`src/rtl/pipe_ctrl_pkg.sv`:
```
// Shared definitions for the pipeline controller: stall bus layout, stop levels,
// stall patterns per requesting stage and the controller state encoding.
package pipe_ctrl_pkg;

    localparam int STALL_W = 6;

    localparam int STG_PC  = 0;
    localparam int STG_IF  = 1;
    localparam int STG_ID  = 2;
    localparam int STG_EX  = 3;
    localparam int STG_MEM = 4;
    localparam int STG_WB  = 5;

    localparam logic STOP   = 1'b1;
    localparam logic NOSTOP = 1'b0;

    // A stalled stage freezes itself and every stage upstream of it.
    localparam logic [STALL_W-1:0] STALL_NONE    = 6'b000000;
    localparam logic [STALL_W-1:0] STALL_FROM_IF = 6'b000011;
    localparam logic [STALL_W-1:0] STALL_FROM_ID = 6'b000111;
    localparam logic [STALL_W-1:0] STALL_FROM_EX = 6'b001111;
    localparam logic [STALL_W-1:0] STALL_FROM_ME = 6'b011111;

    typedef enum logic {
        ST_RUN  = 1'b0,
        ST_PEND = 1'b1
    } state_e;

endpackage

```
`src/rtl/pipe_ctrl_perf_cnt.sv`:
```
// Enable-driven free-running counter that wraps modulo 2^CNT_W.
module perf_cnt #(
    parameter int CNT_W = 32
) (
    input  logic             clk,
    input  logic             rst,
    input  logic             en_i,
    output logic [CNT_W-1:0] cnt_o
);

    logic [CNT_W-1:0] cnt_q;
    logic [CNT_W-1:0] cnt_d;

    always_comb begin
        cnt_d = cnt_q;
        if (en_i) begin
            cnt_d = cnt_q + CNT_W'(1);
        end
    end

    always_ff @(posedge clk) begin
        if (rst) begin
            cnt_q <= '0;
        end else begin
            cnt_q <= cnt_d;
        end
    end

    assign cnt_o = cnt_q;

endmodule

```
`src/rtl/pipe_ctrl.sv`:
```
// Pipeline hazard controller: stall bus, branch flush/redirect sequencing,
// stall watchdog and performance counters.
module pipe_ctrl
    import pipe_ctrl_pkg::*;
#(
    parameter int WDOG_LIMIT = 1024,
    parameter int CNT_W      = 32
) (
    input  logic               clk,
    input  logic               rst,
    input  logic               stallreq_if,
    input  logic               stallreq_id,
    input  logic               stallreq_ex,
    input  logic               stallreq_mem,
    input  logic               ex_b_flag_i,
    input  logic [31:0]        ex_b_target_i,
    output logic [STALL_W-1:0] stall,
    output logic               flush,
    output logic               redirect_o,
    output logic [31:0]        redirect_pc_o,
    output logic               hang_o,
    output logic [CNT_W-1:0]   cnt_cycle_o,
    output logic [CNT_W-1:0]   cnt_stall_o,
    output logic [CNT_W-1:0]   cnt_flush_o
);

    localparam int WD_W = $clog2(WDOG_LIMIT + 1);
    localparam logic [WD_W-1:0] WD_MAX = WD_W'(WDOG_LIMIT);

    state_e      state_q, state_d;
    logic [31:0] pend_pc_q, pend_pc_d;
    logic [WD_W-1:0] wd_q, wd_d;
    logic        hang_q, hang_d;
    logic        accept;

    always_comb begin
        stall = STALL_NONE;
        if (stallreq_mem) begin
            stall = STALL_FROM_ME;
        end else if (stallreq_ex) begin
            stall = STALL_FROM_EX;
        end else if (stallreq_id) begin
            stall = STALL_FROM_ID;
        end else if (stallreq_if) begin
            stall = STALL_FROM_IF;
        end
    end

    assign accept = ex_b_flag_i && (stall[STG_EX] == NOSTOP) && (state_q == ST_RUN);

    // A redirect held back by a busy fetch stage is parked in pend_pc until fetch frees up;
    // reset suppresses any redirect so a discarded pending branch never reaches the PC.
    always_comb begin
        state_d       = state_q;
        pend_pc_d     = pend_pc_q;
        flush         = 1'b0;
        redirect_o    = 1'b0;
        redirect_pc_o = 32'h0;
        case (state_q)
            ST_RUN: begin
                if (accept) begin
                    flush = 1'b1;
                    if (!stallreq_if) begin
                        redirect_o    = !rst;
                        redirect_pc_o = rst ? 32'h0 : ex_b_target_i;
                    end else begin
                        state_d   = ST_PEND;
                        pend_pc_d = ex_b_target_i;
                    end
                end
            end
            ST_PEND: begin
                flush = 1'b1;
                if (!stallreq_if) begin
                    redirect_o    = !rst;
                    redirect_pc_o = rst ? 32'h0 : pend_pc_q;
                    state_d       = ST_RUN;
                end
            end
            default: state_d = ST_RUN;
        endcase
    end

    always_ff @(posedge clk) begin
        if (rst) begin
            state_q   <= ST_RUN;
            pend_pc_q <= 32'h0;
        end else begin
            state_q   <= state_d;
            pend_pc_q <= pend_pc_d;
        end
    end

    always_comb begin
        wd_d   = '0;
        hang_d = hang_q;
        if (stall[STG_PC] == STOP) begin
            wd_d = (wd_q == WD_MAX) ? WD_MAX : wd_q + WD_W'(1);
        end
        if (wd_d == WD_MAX) begin
            hang_d = 1'b1;
        end
    end

    always_ff @(posedge clk) begin
        if (rst) begin
            wd_q   <= '0;
            hang_q <= 1'b0;
        end else begin
            wd_q   <= wd_d;
            hang_q <= hang_d;
        end
    end

    assign hang_o = hang_q;

    perf_cnt #(.CNT_W(CNT_W)) u_cnt_cycle (
        .clk   (clk),
        .rst   (rst),
        .en_i  (1'b1),
        .cnt_o (cnt_cycle_o)
    );

    perf_cnt #(.CNT_W(CNT_W)) u_cnt_stall (
        .clk   (clk),
        .rst   (rst),
        .en_i  (stall[STG_PC]),
        .cnt_o (cnt_stall_o)
    );

    perf_cnt #(.CNT_W(CNT_W)) u_cnt_flush (
        .clk   (clk),
        .rst   (rst),
        .en_i  (flush),
        .cnt_o (cnt_flush_o)
    );

endmodule
```
`config.mk`:
```
export PLATFORM = ihp-sg13g2
export DESIGN_NAME = pipe_ctrl
export DESIGN_NICKNAME = d
export VERILOG_FILES = /design/src/rtl/pipe_ctrl_pkg.sv /design/src/rtl/pipe_ctrl_perf_cnt.sv /design/src/rtl/pipe_ctrl.sv
export SDC_FILE = /design/constraint.sdc
export NUM_CORES = 1
export LEC_CHECK = 0
export BUFFER_PORTS_ARGS = -buffer_cell sg13g2_buf_2
export CAP_MARGIN = 10
export CORE_MARGIN = 25
export CORE_UTILIZATION = 41
export CTS_CLUSTER_SIZE = 6
export DETAILED_ROUTE_END_ITERATION = 16
export GPL_TIMING_DRIVEN = 0
export HOLD_SLACK_MARGIN = 0.02
export PLACE_DENSITY = 0.68
export SYNTH_ARGS = -nofsm -noshare
export SYNTH_HDL_FRONTEND = slang
export SYNTH_SLANG_ARGS = --single-unit
```
`constraint.sdc`:
```
create_clock -name clk -period 1.4 [get_ports clk]
set_input_delay 0.14 -clock clk [delete_from_list [all_inputs] [get_ports clk]]
set_output_delay 0.14 -clock clk [all_outputs]
set_load 0.02 [all_outputs]
```
Yosys cells after proc, flatten, opt, wreduce, memory -nomap -nowiden
Index checks and enable logic that the tools add are counted.

Register bits after elaboration: 141. Bits of input ports: 39. Word-level logic and storage cells: 39. Output and inout bits: 137.

$add $sub $neg: 4. Muxes and demuxes: 20. Bitwise operators: 2. Reductions and logical operators: 4. Equality and inequality tests: 2.

Operators by type and width (count): $mux 32 (5); $add 32x1->32 const B (3); $pmux 32 s2 (1); $eq 11x11->1 const B (2); $mux 11 (2); $add 11x1->11 const B (1); $mux 6 (1); $pmux 1 s2 (3); $mux 1 (5); $mux 4 (1); $mux 3 (1); $reduce_and 3->1 (1); $logic_and 1x1->1 (2); $mux 2 (1); $not 1->1 (2); $logic_not 1->1 (1).

Depth between registers and ports, before layout
Gate-level depths: netlist (run 1).

Depth in word-level cells: 9. Gate-level depth with buffers: 9. Depth with buffers taken out: 6.

By module
From an unflattened synthesis (run 1), not the netlist that was laid out.

Cells, all modules: 854. Area, all modules: 13790.0 um^2.

By module, submodules not included: perf_cnt (area each 3129.8 um^2, seq. area each 1567.6 um^2, cells each 184, instances 3); pipe_ctrl (area each 4400.5 um^2, seq. area each 2204.5 um^2, cells each 302, instances 1).

Least setup slack after synthesis (run 1)
Ideal clock, no wire load.

Kind: register to register. Start point: register u_cnt_flush.cnt_q[2], in the netlist u_cnt_flush.cnt_o[2]. End point: register u_cnt_flush.cnt_q[30], in the netlist u_cnt_flush.cnt_o[30]. Path slack: 115 ps. Library setup time: 125 ps. Buffers on the path: 3. Clock period less this slack: 1285 ps. Stages on the path, launching flop included: 9. Arrival: 1161 ps. Data required time: 1275 ps. Cell sequence: dfrbpq_1 > and4_2 > and3_1 > buf_8 > nand3_1 > buf_4 > buf_16 > or3_1 > a21oi_2.

Longest elaborated chain between the ends: 1.

RTL lines: start: declaration (RTL line pipe_ctrl_perf_cnt.sv:11) `logic [CNT_W-1:0] cnt_q;`; start signal: assignment (RTL line pipe_ctrl_perf_cnt.sv:25) `cnt_q <= cnt_d;`; $add 32x1->32 (RTL line pipe_ctrl_perf_cnt.sv:17) `cnt_d = cnt_q + CNT_W'(1);`.

Every way passes these cells. A chain may end at the register's enable or synchronous reset.

Worst setup path after layout (run 1)
Start point: register state_q. End point: output redirect_pc_o[18].

Longest elaborated chain between the ends: 4.

RTL lines: start: declaration (RTL line pipe_ctrl.sv:30) `state_e state_q, state_d;`; start signal: assignment (RTL line pipe_ctrl.sv:89) `state_q <= state_d;`; $not 1->1; $logic_and 1x1->1 (RTL line pipe_ctrl.sv:49) `assign accept = ex_b_flag_i && (stall[STG_EX] == NOSTOP) && (state_q == ST_RUN);`; $mux 32 (RTL line pipe_ctrl.sv:61) `if (accept) begin`; $pmux 32 s2 (*) (RTL line pipe_ctrl.sv:59) `case (state_q)`; end: declaration (RTL line pipe_ctrl.sv:20) `output logic [31:0] redirect_pc_o,`.

Every way passes the cells marked *; elsewhere a longest branch is shown, timed or not.

==> results of run 1 <==
routing by layer:
metal	track usage [%]	share of wire, %
Metal4	0.161	3.1
Metal5	0	0
Metal3	11.5	42
Metal2	18.9	55
Yosys cell counts:
master,n
and2_1,18
or3_1,9
nor3_2,4
and3_1,11
a21oi_2,3
tiehi,1
and3_2,1
nand3_1,35
buf_8,6
mux2_1,1
or4_1,3
nor2_2,4
and4_1,12
nor4_2,8
inv_2,2
inv_1,47
a21oi_1,45
nand4_1,32
or2_1,2
nor2_1,100
nand2b_1,4
nor3_1,9
tielo,1
buf_2,8
buf_16,2
xor2_1,44
buf_4,4
nand3b_1,2
a21o_1,1
o21ai_1,12
nor2b_1,1
nand2_1,97
and4_2,1
nor4_1,12
xnor2_1,45
dfrbpq_1,141
a22oi_1,32
buf_1,40
registers in the layout, summed over array words and instances, names as in the netlist:
register / cells
wd_q: 11
u_cnt_stall.cnt_o: 32
u_cnt_cycle.cnt_o: 32
pend_pc_q: 32
u_cnt_flush.cnt_o: 32
hang_o: 1
state_q: 1
worst register-to-register path, stage by stage, from the launching register on:
cell      delay, ns
dfrbpq_2       0.20
and3_2         0.15
and4_1         0.19
buf_8          0.09
nand3_1        0.10
buf_8          0.11
buf_4          0.09
or4_1          0.20
a21oi_1        0.07
timing repair:
item | in CTS | in global routing
setup endpoints to repair | 48 | 46
pin swaps | 3 | 26
hold buffers | 33 | 0
hold endpoints to repair | 33 | 0
resized for setup | 39 | 39
setup buffers | 10 | 20
worst min-delay path by stage:
stage | startpoint | endpoint | slack (ns) | cells after the start
after CTS | ex_b_flag_i | state_q$_SDFF_PP0_ | 0.03 | 4
after detailed placement | pend_pc_q[15]$_SDFFE_PP0P_ | pend_pc_q[15]$_SDFFE_PP0P_ | 0.29 | 2
after floorplan | stallreq_if | state_q$_SDFF_PP0_ | 0.23 | 2
after global routing | ex_b_flag_i | state_q$_SDFF_PP0_ | 0.04 | 4
after global placement | pend_pc_q[3]$_SDFFE_PP0P_ | pend_pc_q[3]$_SDFFE_PP0P_ | 0.29 | 2
final | ex_b_flag_i | state_q$_SDFF_PP0_ | 0.05 | 4
per-stage QoR:
step                hold WS [ns]  power (W)  util [%]  instances  TNS [ns]
detailed placement         0.290    0.00588      50.7       1148     -5.32
global route              0.0367     0.0111      59.6       1269     -1.95
global placement           0.286    0.00586      49.9       1113    -0.791
CTS                       0.0280     0.0109      57.9       1251   -0.0187
floorplan                  0.228    0.00575         -        940         0
finish                    0.0472     0.0108      59.6       1269         0
kinds of logic (layout without fill, tap and decap cells):
| group | Yosys count | after routing | share of synthesized area, % |
|---|---|---|---|
| XOR/XNOR | 89 | 89 | 9.63 |
| AND/OR/NAND/NOR | 365 | 365 | 24.9 |
| other | 2 | 142 | 0.108 |
| flip-flops | 141 | 141 | 51.5 |
| AO/OA/AOI/OAI | 93 | 93 | 6.86 |
| buffers and inverters | 109 | 438 | 6.88 |
| multiplexers | 1 | 1 | 0.135 |
power by group:
part | internal (W) | total, W | switching, W
Clock | 0.00341 | 0.00489 | 0.00148
Sequential | 0.00552 | 0.00554 | 0.0000256
Combinational | 0.000169 | 0.000385 | 0.000216
area by class of cell:
cell class                 instances  area [µm²]
sequential                       141        6930
tie                              142        1030
clock buffer                      49        1500
buffer                            57         713
inverter                          49         270
fill                            1727       12900
timing repair buffer             270        3000
clock inverter                    13        70.8
multi-input combinational        548        5590
==> metrics.md, run 1 <==
| Metric | Value |
|---|---|
| Relative slew slack | `86.9%` |
| Syn Inst Count | `800` |
| DR DRC count | `0` |
| Buf/Inv on CP | `4` |
| Clock Sinks | `141` |
| Buffers on Ports | `173` |
| Post-route cell area | `19100 µm²` |
| Root buffer cell | `buf_8` |
| Clock transition at path regs | `0.03 ns` |
| Antenna cells | `0` |
| Largest net degree at the start of global routing | `17` |
| Fmax | `0.715 GHz` |
| Crit end category | `primary output` |
| Vias in the first global route | `6767` |
| Gr ovfl total | `0` |
| CP required | `1.26 ns` |
| Initial Utilization | `41.9%` |
| Placed Area | `16300 µm²` |
| Routed Antenna Nets | `0` |
| DR vias | `6658` |
| Crit path capture | `redirect_pc_o[18]` |
| Nets | `1297` |
| Reg2reg setup slack | `0.05 ns` |
| Worst skew pair latency | `0.37 ns` |
| Startpoint Class | `flip-flop` |
| Commonest non-fill, non-tap cell in the layout | `buf_2` |
| Worst reg2reg path depth | `8` |
| Metal4 wire length | `955 µm` |
| Failing checks | `max-fanout violations` |
| Yosys warnings | `1` |
| Largest stage delay on the critical path | `0.19 ns` |
| Layout cell share with drive strength beyond 1 | `23.7%` |
| DR iter-0 viols | `315` |
| Routed vias/inst | `5.25` |
| Core area | `32100 µm²` |
| Kind of critical path | `flip-flop to primary output` |
| Clock Path Buffers | `3` |
| Wire length on Metal2 | `17.0 mm` |
| Yosys top cell area share | `51.5%` |
| Area Growth Syn to Fin | `42.4%` |
| RSZ-0062 raised after global routing | `true` |
| CP max-delay cell | `dfrbpq_2` |
| Synth Area per Inst | `16.8 µm²` |
| FF-to-FF End | `u_cnt_flush.cnt_o[20]$_SDFFE_PP0P_` |
| Metal3 wire length | `13.1 mm` |
| Initial DRT Pass Iterations | `4` |
| Sequential-to-total area share from yosys stat | `51.5%` |
| Die area | `53300 µm²` |
| FF+latch count, synth | `141` |
| Reported leakage power | `936 nW` |
| Max VDD drop | `9.44 mV` |
| Final hold violation count | `0` |
| Pins over their fanout limit | `1` |
| Mapped Area | `13400 µm²` |
| Run status | `finished with violations` |
| Final setup vio count | `0` |
| Max-cap viol count | `0` |
| Crit-path leading delay family | `buffers and inverters` |
| GRT Total Usage | `7.43%` |
| Final worst-path cycle share | `99.8%` |
| Slew @ Worst Pin | `0.329 ns` |
| Synth area leaders | `dfrbpq_1 51%, nor2_1 5.4%, nand2_1 5.2%` |
| Final Skew | `0.00959 ns` |
| Initial antenna violation count | `0` |
| Worst hold path type | `input port to flip-flop` |
| # rows | `47` |
| CP startpoint | `state_q$_SDFF_PP0_` |
| Commonest cells after routing, fill and taps aside | `165 x buf_2, 141 x tiehi, 126 x dfrbpq_1` |
| Pre-CTS setup slack | `-0.238 ns` |
| Routability cong. | `0.525` |
| CP arrival | `1.26 ns` |
| CP max FO | `8` |
| DP HPWL | `23.2 mm` |
| Die height | `231 µm` |
| Worst reg2reg startpoint | `u_cnt_flush.cnt_o[11]$_SDFFE_PP0P_` |
| DRT Wirelength | `31.1 mm` |
| Distinct cells, synth | `38` |
| Global-route wire length before repair | `46.4 mm` |
| Clock period minus worst slack | `1.40 ns` |
| Drt wl/cell | `24.5 µm` |
| Pins over their slew limit | `0` |
| Htree depth | `5` |
| Worst Slack Setup Final | `0.00230 ns` |
| Cell taking the most area after synthesis | `dfrbpq_1` |
| Number of placed I/O pins | `176` |
| CP Depth | `7` |
| N_taps | `0` |
| Pwr dens | `566 nW/µm²` |
| Worst path cell trace | `nor3_2 > and2_2 > buf_8 > buf_16 > a22oi_1 > inv_1 > buf_2` |
| CTS tree | `done` |
| DIE WIDTH | `231 µm` |
| CTS Buf Count | `49` |
No activity file was read; power rests on OpenSTA's default activity.
==> inputs of run 2 (changes only) <==
Settings changed: RECOVER_POWER set to 50.
==> metrics.md, run 2 (synthesis results as in run 1) <==
| Metric | Value |
|---|---|
| Fmax | `0.715 GHz` |
| Reported leakage power | `936 nW` |
| Die height | `231 µm` |
| Area Growth Syn to Fin | `42.4%` |
| DR iter-0 viols | `302` |
| CP max FO | `8` |
| Sw Share | `15.9%` |
| HP Start | `ex_b_flag_i` |
| Largest net degree at the start of global routing | `17` |
| Clock Path Buffers | `3` |
| Routed Antenna Nets | `0` |
| Worst skew pair latency | `0.37 ns` |
| Metal3 wire length | `13.0 mm` |
| N_taps | `0` |
| Area of the multi-input gates | `5590 µm²` |
| Crit-path leading delay family | `buffers and inverters` |
| Routability cong. | `0.525` |
| Core area | `32100 µm²` |
| Worst reg2reg path depth | `8` |
| CP max-delay cell | `dfrbpq_2` |
| Worst Slack Setup Final | `0.000818 ns` |
| Worst hold slack | `0.0477 ns` |
| Metal4 wire length | `1.23 mm` |
| TNS Setup | `0 ns` |
| Hold Crit Depth | `4` |
| Commonest cells after routing, fill and taps aside | `164 x buf_2, 141 x tiehi, 126 x dfrbpq_1` |
| Worst path cell trace | `nor3_2 > and2_2 > buf_8 > buf_16 > a22oi_1 > inv_1 > buf_2` |
| Wire length on Metal2 | `16.8 mm` |
| # rows | `47` |
| GRT Total Usage | `7.43%` |
| Antenna cells | `0` |
| Final worst-path cycle share | `99.9%` |
| Max-cap viol count | `0` |
| Clock transition at path regs | `0.03 ns` |
| Nets | `1297` |
| Startpoint Class | `flip-flop` |
| Post-route cell area | `19100 µm²` |
| Placed Area | `16300 µm²` |
| Slew @ Worst Pin | `0.332 ns` |
| Relative slew slack | `86.7%` |
| DP HPWL | `23.2 mm` |
| Crit end category | `primary output` |
| Worst hold endpoint | `state_q$_SDFF_PP0_` |
| Combinational group share of total power | `3.6%` |
| Root buffer cell | `buf_8` |
| Reg2reg setup slack | `0.05 ns` |
| Pins over their slew limit | `0` |
| RSZ-0062 raised after global routing | `true` |
| Layout cell share with drive strength beyond 1 | `23.6%` |
| Fillers | `1728` |
| Number of placed I/O pins | `176` |
| Initial antenna violation count | `0` |
| Gr ovfl total | `0` |
| DRT Wirelength | `31.1 mm` |
| Clock Sinks | `141` |
| Final Skew | `0.00969 ns` |
| Clock power share | `45.2%` |
| Buf/Inv on CP | `4` |
| CP required | `1.26 ns` |
| Max VDD drop | `9.44 mV` |
| Initial Utilization | `41.9%` |
| Pins over their fanout limit | `1` |
| DIE WIDTH | `231 µm` |
| Cell-internal power | `0.00910 W` |
| DR vias | `6658` |
| Drt wl/cell | `24.5 µm` |
| Final setup vio count | `0` |
| Pre-CTS setup slack | `-0.238 ns` |
| Initial DRT Pass Iterations | `4` |
| Die area | `53300 µm²` |
| Routed vias/inst | `5.25` |
| Pwr dens | `566 nW/µm²` |
| Failing checks | `max-fanout violations` |
| Clock period minus worst slack | `1.40 ns` |
| Commonest non-fill, non-tap cell in the layout | `buf_2` |
| Buffers on Ports | `173` |
| Largest stage delay on the critical path | `0.19 ns` |
| Sequential share of power | `51.2%` |
| Switch Pwr | `0.00172 W` |
| Run status | `finished with violations` |
| Htree depth | `5` |
| CP arrival | `1.26 ns` |
| Seq. cell area | `6930 µm²` |
| Final hold violation count | `0` |
| Post-layout total power | `0.0108 W` |
| FF-to-FF End | `u_cnt_flush.cnt_o[20]$_SDFFE_PP0P_` |
| Worst hold path type | `input port to flip-flop` |
| CTS Buf Count | `49` |
| Worst reg2reg startpoint | `u_cnt_flush.cnt_o[11]$_SDFFE_PP0P_` |
| Vias in the first global route | `6767` |
| DR DRC count | `0` |
| Global-route wire length before repair | `46.4 mm` |
| CTS tree | `done` |
| Kind of critical path | `flip-flop to primary output` |
==> run 2: repair_timing <==
action,in CTS,in global routing
pin swaps,3,26
gates resized for setup,39,39
hold endpoints to repair,33,0
hold buffers,33,0
setup buffers,10,20
endpoints found under the setup margin,48,46
==> run 2: stage by stage <==
| stage | instances | utilization [%] |
|---|---|---|
| 2_1_floorplan | 940 | - |
| 3_3_place_gp | 1113 | 49.9 |
| 3_5_place_dp | 1148 | 50.7 |
| 4_1_cts | 1251 | 57.9 |
| 5_1_grt | 1269 | 59.6 |
| 6_report | 1269 | 59.6 |
==> run 2: worst min-delay path: stages <==
cell and delay, ns:
buf_2 0.07, a21oi_1 0.06, buf_1 0.08, nor3_1 0.03
==> run 2: power groups by stage <==
stage               registers, W  logic [W]  clock network, W
floorplan                0.00559   0.000161                 0
global placement         0.00558   0.000280                 0
detailed placement       0.00558   0.000300                 0
CTS                      0.00554   0.000365           0.00496
global route             0.00554   0.000422           0.00516
finish                   0.00554   0.000385           0.00489
==> run 2: area by class of cell <==
class | count | area share [%]
buffer | 57 | 3.73
clock buffer | 49 | 7.87
clock inverter | 13 | 0.370
inverter | 49 | 1.41
multi-input combinational | 548 | 29.3
sequential | 141 | 36.3
tie | 142 | 5.39
timing repair buffer | 270 | 15.7
==> run 2: metal layers <==
| metal | vias up | global-route usage [%] | share of wire, % |
|---|---|---|---|
| Metal5 | - | 0 | 0 |
| Metal4 | 0 | 0.161 | 3.9 |
| Metal3 | 127 | 11.5 | 42 |
| Metal2 | 2957 | 18.9 | 54 |
| Metal1 | 3574 | - | - |
==> run 2: how the worst max path moves through the flow <==
stage	to	startpoint	cells past startpoint	slack (ns)
2_1_floorplan	u_cnt_flush.cnt_o[30]$_SDFFE_PP0P_	u_cnt_flush.cnt_o[2]$_SDFFE_PP0P_	8	0.11
3_3_place_gp	u_cnt_stall.cnt_o[7]$_SDFFE_PP0P_	stallreq_if	8	-0.05
3_5_place_dp	u_cnt_stall.cnt_o[10]$_SDFFE_PP0P_	stallreq_if	10	-0.24
4_1_cts	redirect_pc_o[12]	state_q$_SDFF_PP0_	7	-0.01
5_1_grt	redirect_pc_o[23]	state_q$_SDFF_PP0_	7	-0.09
6_report	redirect_pc_o[18]	state_q$_SDFF_PP0_	7	0.0008
==> inputs of run 3 (changes only) <==
Settings changed: REMOVE_ABC_BUFFERS set to 1.
==> metrics.md, run 3 (synthesis results as in run 1) <==
| Metric | Value |
|---|---|
| Failing checks | `max-fanout violations` |
| Cell-internal power | `0.00907 W` |
| Worst path cell trace | `nor3_2 > and2_2 > buf_8 > buf_16 > buf_16 > a22oi_1 > inv_1 > buf_8` |
| CP arrival | `1.26 ns` |
| Commonest non-fill, non-tap cell in the layout | `buf_2` |
| CTS tree | `done` |
| Placed Cells | `1111` |
| Largest net degree at the start of global routing | `17` |
| Drt wl/cell | `24.6 µm` |
| Commonest cells after routing, fill and taps aside | `170 x buf_2, 141 x tiehi, 131 x dfrbpq_1` |
| Gr ovfl total | `0` |
| Initial antenna violation count | `0` |
| Slew @ Worst Pin | `0.301 ns` |
| Crit end category | `primary output` |
| CTS Buf Count | `49` |
| Worst reg2reg startpoint | `u_cnt_stall.cnt_o[1]$_SDFFE_PP0P_` |
| Antenna cells | `0` |
| Initial DRT Pass Iterations | `5` |
| Routability cong. | `0.542` |
| Buf/Inv on CP | `5` |
| CP Depth | `8` |
| Pins over their fanout limit | `1` |
| GRT Total Usage | `7.34%` |
| Core area | `32100 µm²` |
| HP Start | `rst` |
| Worst hold path type | `input port to flip-flop` |
| Post-layout total power | `0.0108 W` |
| Reported leakage power | `955 nW` |
| CP max-delay cell | `dfrbpq_2` |
| Relative slew slack | `88.0%` |
| Final worst-path cycle share | `99.9%` |
| Crit-path leading delay family | `buffers and inverters` |
| Largest stage delay on the critical path | `0.19 ns` |
| Max VDD drop | `9.10 mV` |
| Die height | `231 µm` |
| Final core utilization | `57.6%` |
| Startpoint Class | `flip-flop` |
| Layout cell share with drive strength beyond 1 | `23.1%` |
| # rows | `47` |
| Worst skew pair latency | `0.37 ns` |
| Initial Utilization | `41.9%` |
| Fillers | `1782` |
| Routed Antenna Nets | `0` |
| Worst reg2reg path depth | `7` |
| Final hold violation count | `0` |
| Clock Path Buffers | `3` |
| Area Growth Syn to Fin | `37.5%` |
| RSZ-0062 raised after global routing | `true` |
| Final Skew | `0.00543 ns` |
| Switch Pwr | `0.00173 W` |
| DRT Wirelength | `30.3 mm` |
| Buffers on Ports | `174` |
| DR vias | `6529` |
| DP HPWL | `22.7 mm` |
| Kind of critical path | `flip-flop to primary output` |
| Sequential share of power | `51.3%` |
| Sw Share | `16.0%` |
| Clock period minus worst slack | `1.40 ns` |
| Clock transition at path regs | `0.02 ns` |
| Global-route wire length before repair | `45.9 mm` |
| Max-cap viol count | `0` |
| CP max FO | `8` |
| DIE WIDTH | `231 µm` |
| N_taps | `0` |
| Clock power share | `45.4%` |
| Routed vias/inst | `5.30` |
| Final std cells w/o fill | `1233` |
| Combinational group share of total power | `3.2%` |
| Pwr dens | `585 nW/µm²` |
| DR DRC count | `0` |
| Root buffer cell | `buf_8` |
| Number of placed I/O pins | `176` |
| Nets | `1261` |
| Pins over their slew limit | `0` |
| CP startpoint | `state_q$_SDFF_PP0_` |
| Die area | `53300 µm²` |
| DR iter-0 viols | `263` |
| Clock Sinks | `141` |
| Htree depth | `5` |
| Final setup vio count | `0` |
| Fmax | `0.715 GHz` |
| CP required | `1.26 ns` |
| Hold Crit Depth | `3` |
| Run status | `finished with violations` |
| Vias in the first global route | `6611` |
## run 3: cell count changes in the layout (fill, tap and decap cells not counted), moves of 5 or more
cell      previous run  this run
dfrbpq_2            15        10
dfrbpq_1           126       131
buf_2              164       170
buf_8               65        44
buf_1               85        64
## run 3: stage by stage
stage               setup WS [ns]  setup TNS [ns]  instance area [µm²]  hold slack (ns)
detailed placement         -0.369           -8.49                15800            0.294
global route              -0.0883           -1.27                18500            0.113
global placement            -1.07          -63.58                15400            0.286
floorplan                  -0.137          -0.875                13800            0.190
CTS                     0.0000326               0                18100            0.106
finish                    0.00204               0                18500            0.107
## run 3: timing repair
action | in CTS | in global routing
setup endpoints to repair | 51 | 59
resized for setup | 37 | 30
hold endpoints to repair | 33 | 0
pin swaps | 7 | 16
hold buffers | 33 | 0
setup buffers | 6 | 24
## run 3: cell type report
type                            instances  area, µm²  share of cell area [%]
Clock buffer                           49       1500                    8.15
Clock inverter                         13       70.8                   0.383
Inverter                               49        274                    1.48
Multi-Input combinational cell        548       5600                    30.3
Sequential cell                       141       6930                    37.5
Tie cell                              142       1030                    5.58
Timing Repair Buffer                  291       3060                    16.6
## run 3: routing by layer
| layer | vias to the layer above | global-route usage, % | routed length (µm) |
|---|---|---|---|
| Metal1 | 3515 | - | - |
| Metal2 | 2886 | 18.2 | 16100 |
| Metal3 | 128 | 11.7 | 13400 |
| Metal4 | 0 | 0.0402 | 787 |
| Metal5 | - | 0 | 0 |
## run 3: path summary, 6_finish.rpt
path                                                            to  slack, ns
worst min register to register          pend_pc_q[26]$_SDFFE_PP0P_       0.30
worst max register to register  u_cnt_stall.cnt_o[31]$_SDFFE_PP0P_       0.05
worst max-delay path                             redirect_pc_o[18]      0.002
worst min-delay path                    pend_pc_q[26]$_SDFFE_PP0P_       0.11
## run 3: worst min-delay path, cell delays in order
cell,delay [ns]
buf_2,0.11
buf_4,0.15
a21oi_1,0.04
## run 3: power by group through the flow
| stage | Clock [W] | Combinational (W) | Sequential (W) |
|---|---|---|---|
| global placement | 0 | 0.000248 | 0.00559 |
| CTS | 0.00498 | 0.000341 | 0.00554 |
| detailed placement | 0 | 0.000274 | 0.00559 |
| finish | 0.00491 | 0.000350 | 0.00555 |
| global route | 0.00518 | 0.000390 | 0.00555 |
| floorplan | 0 | 0.000110 | 0.00559 |
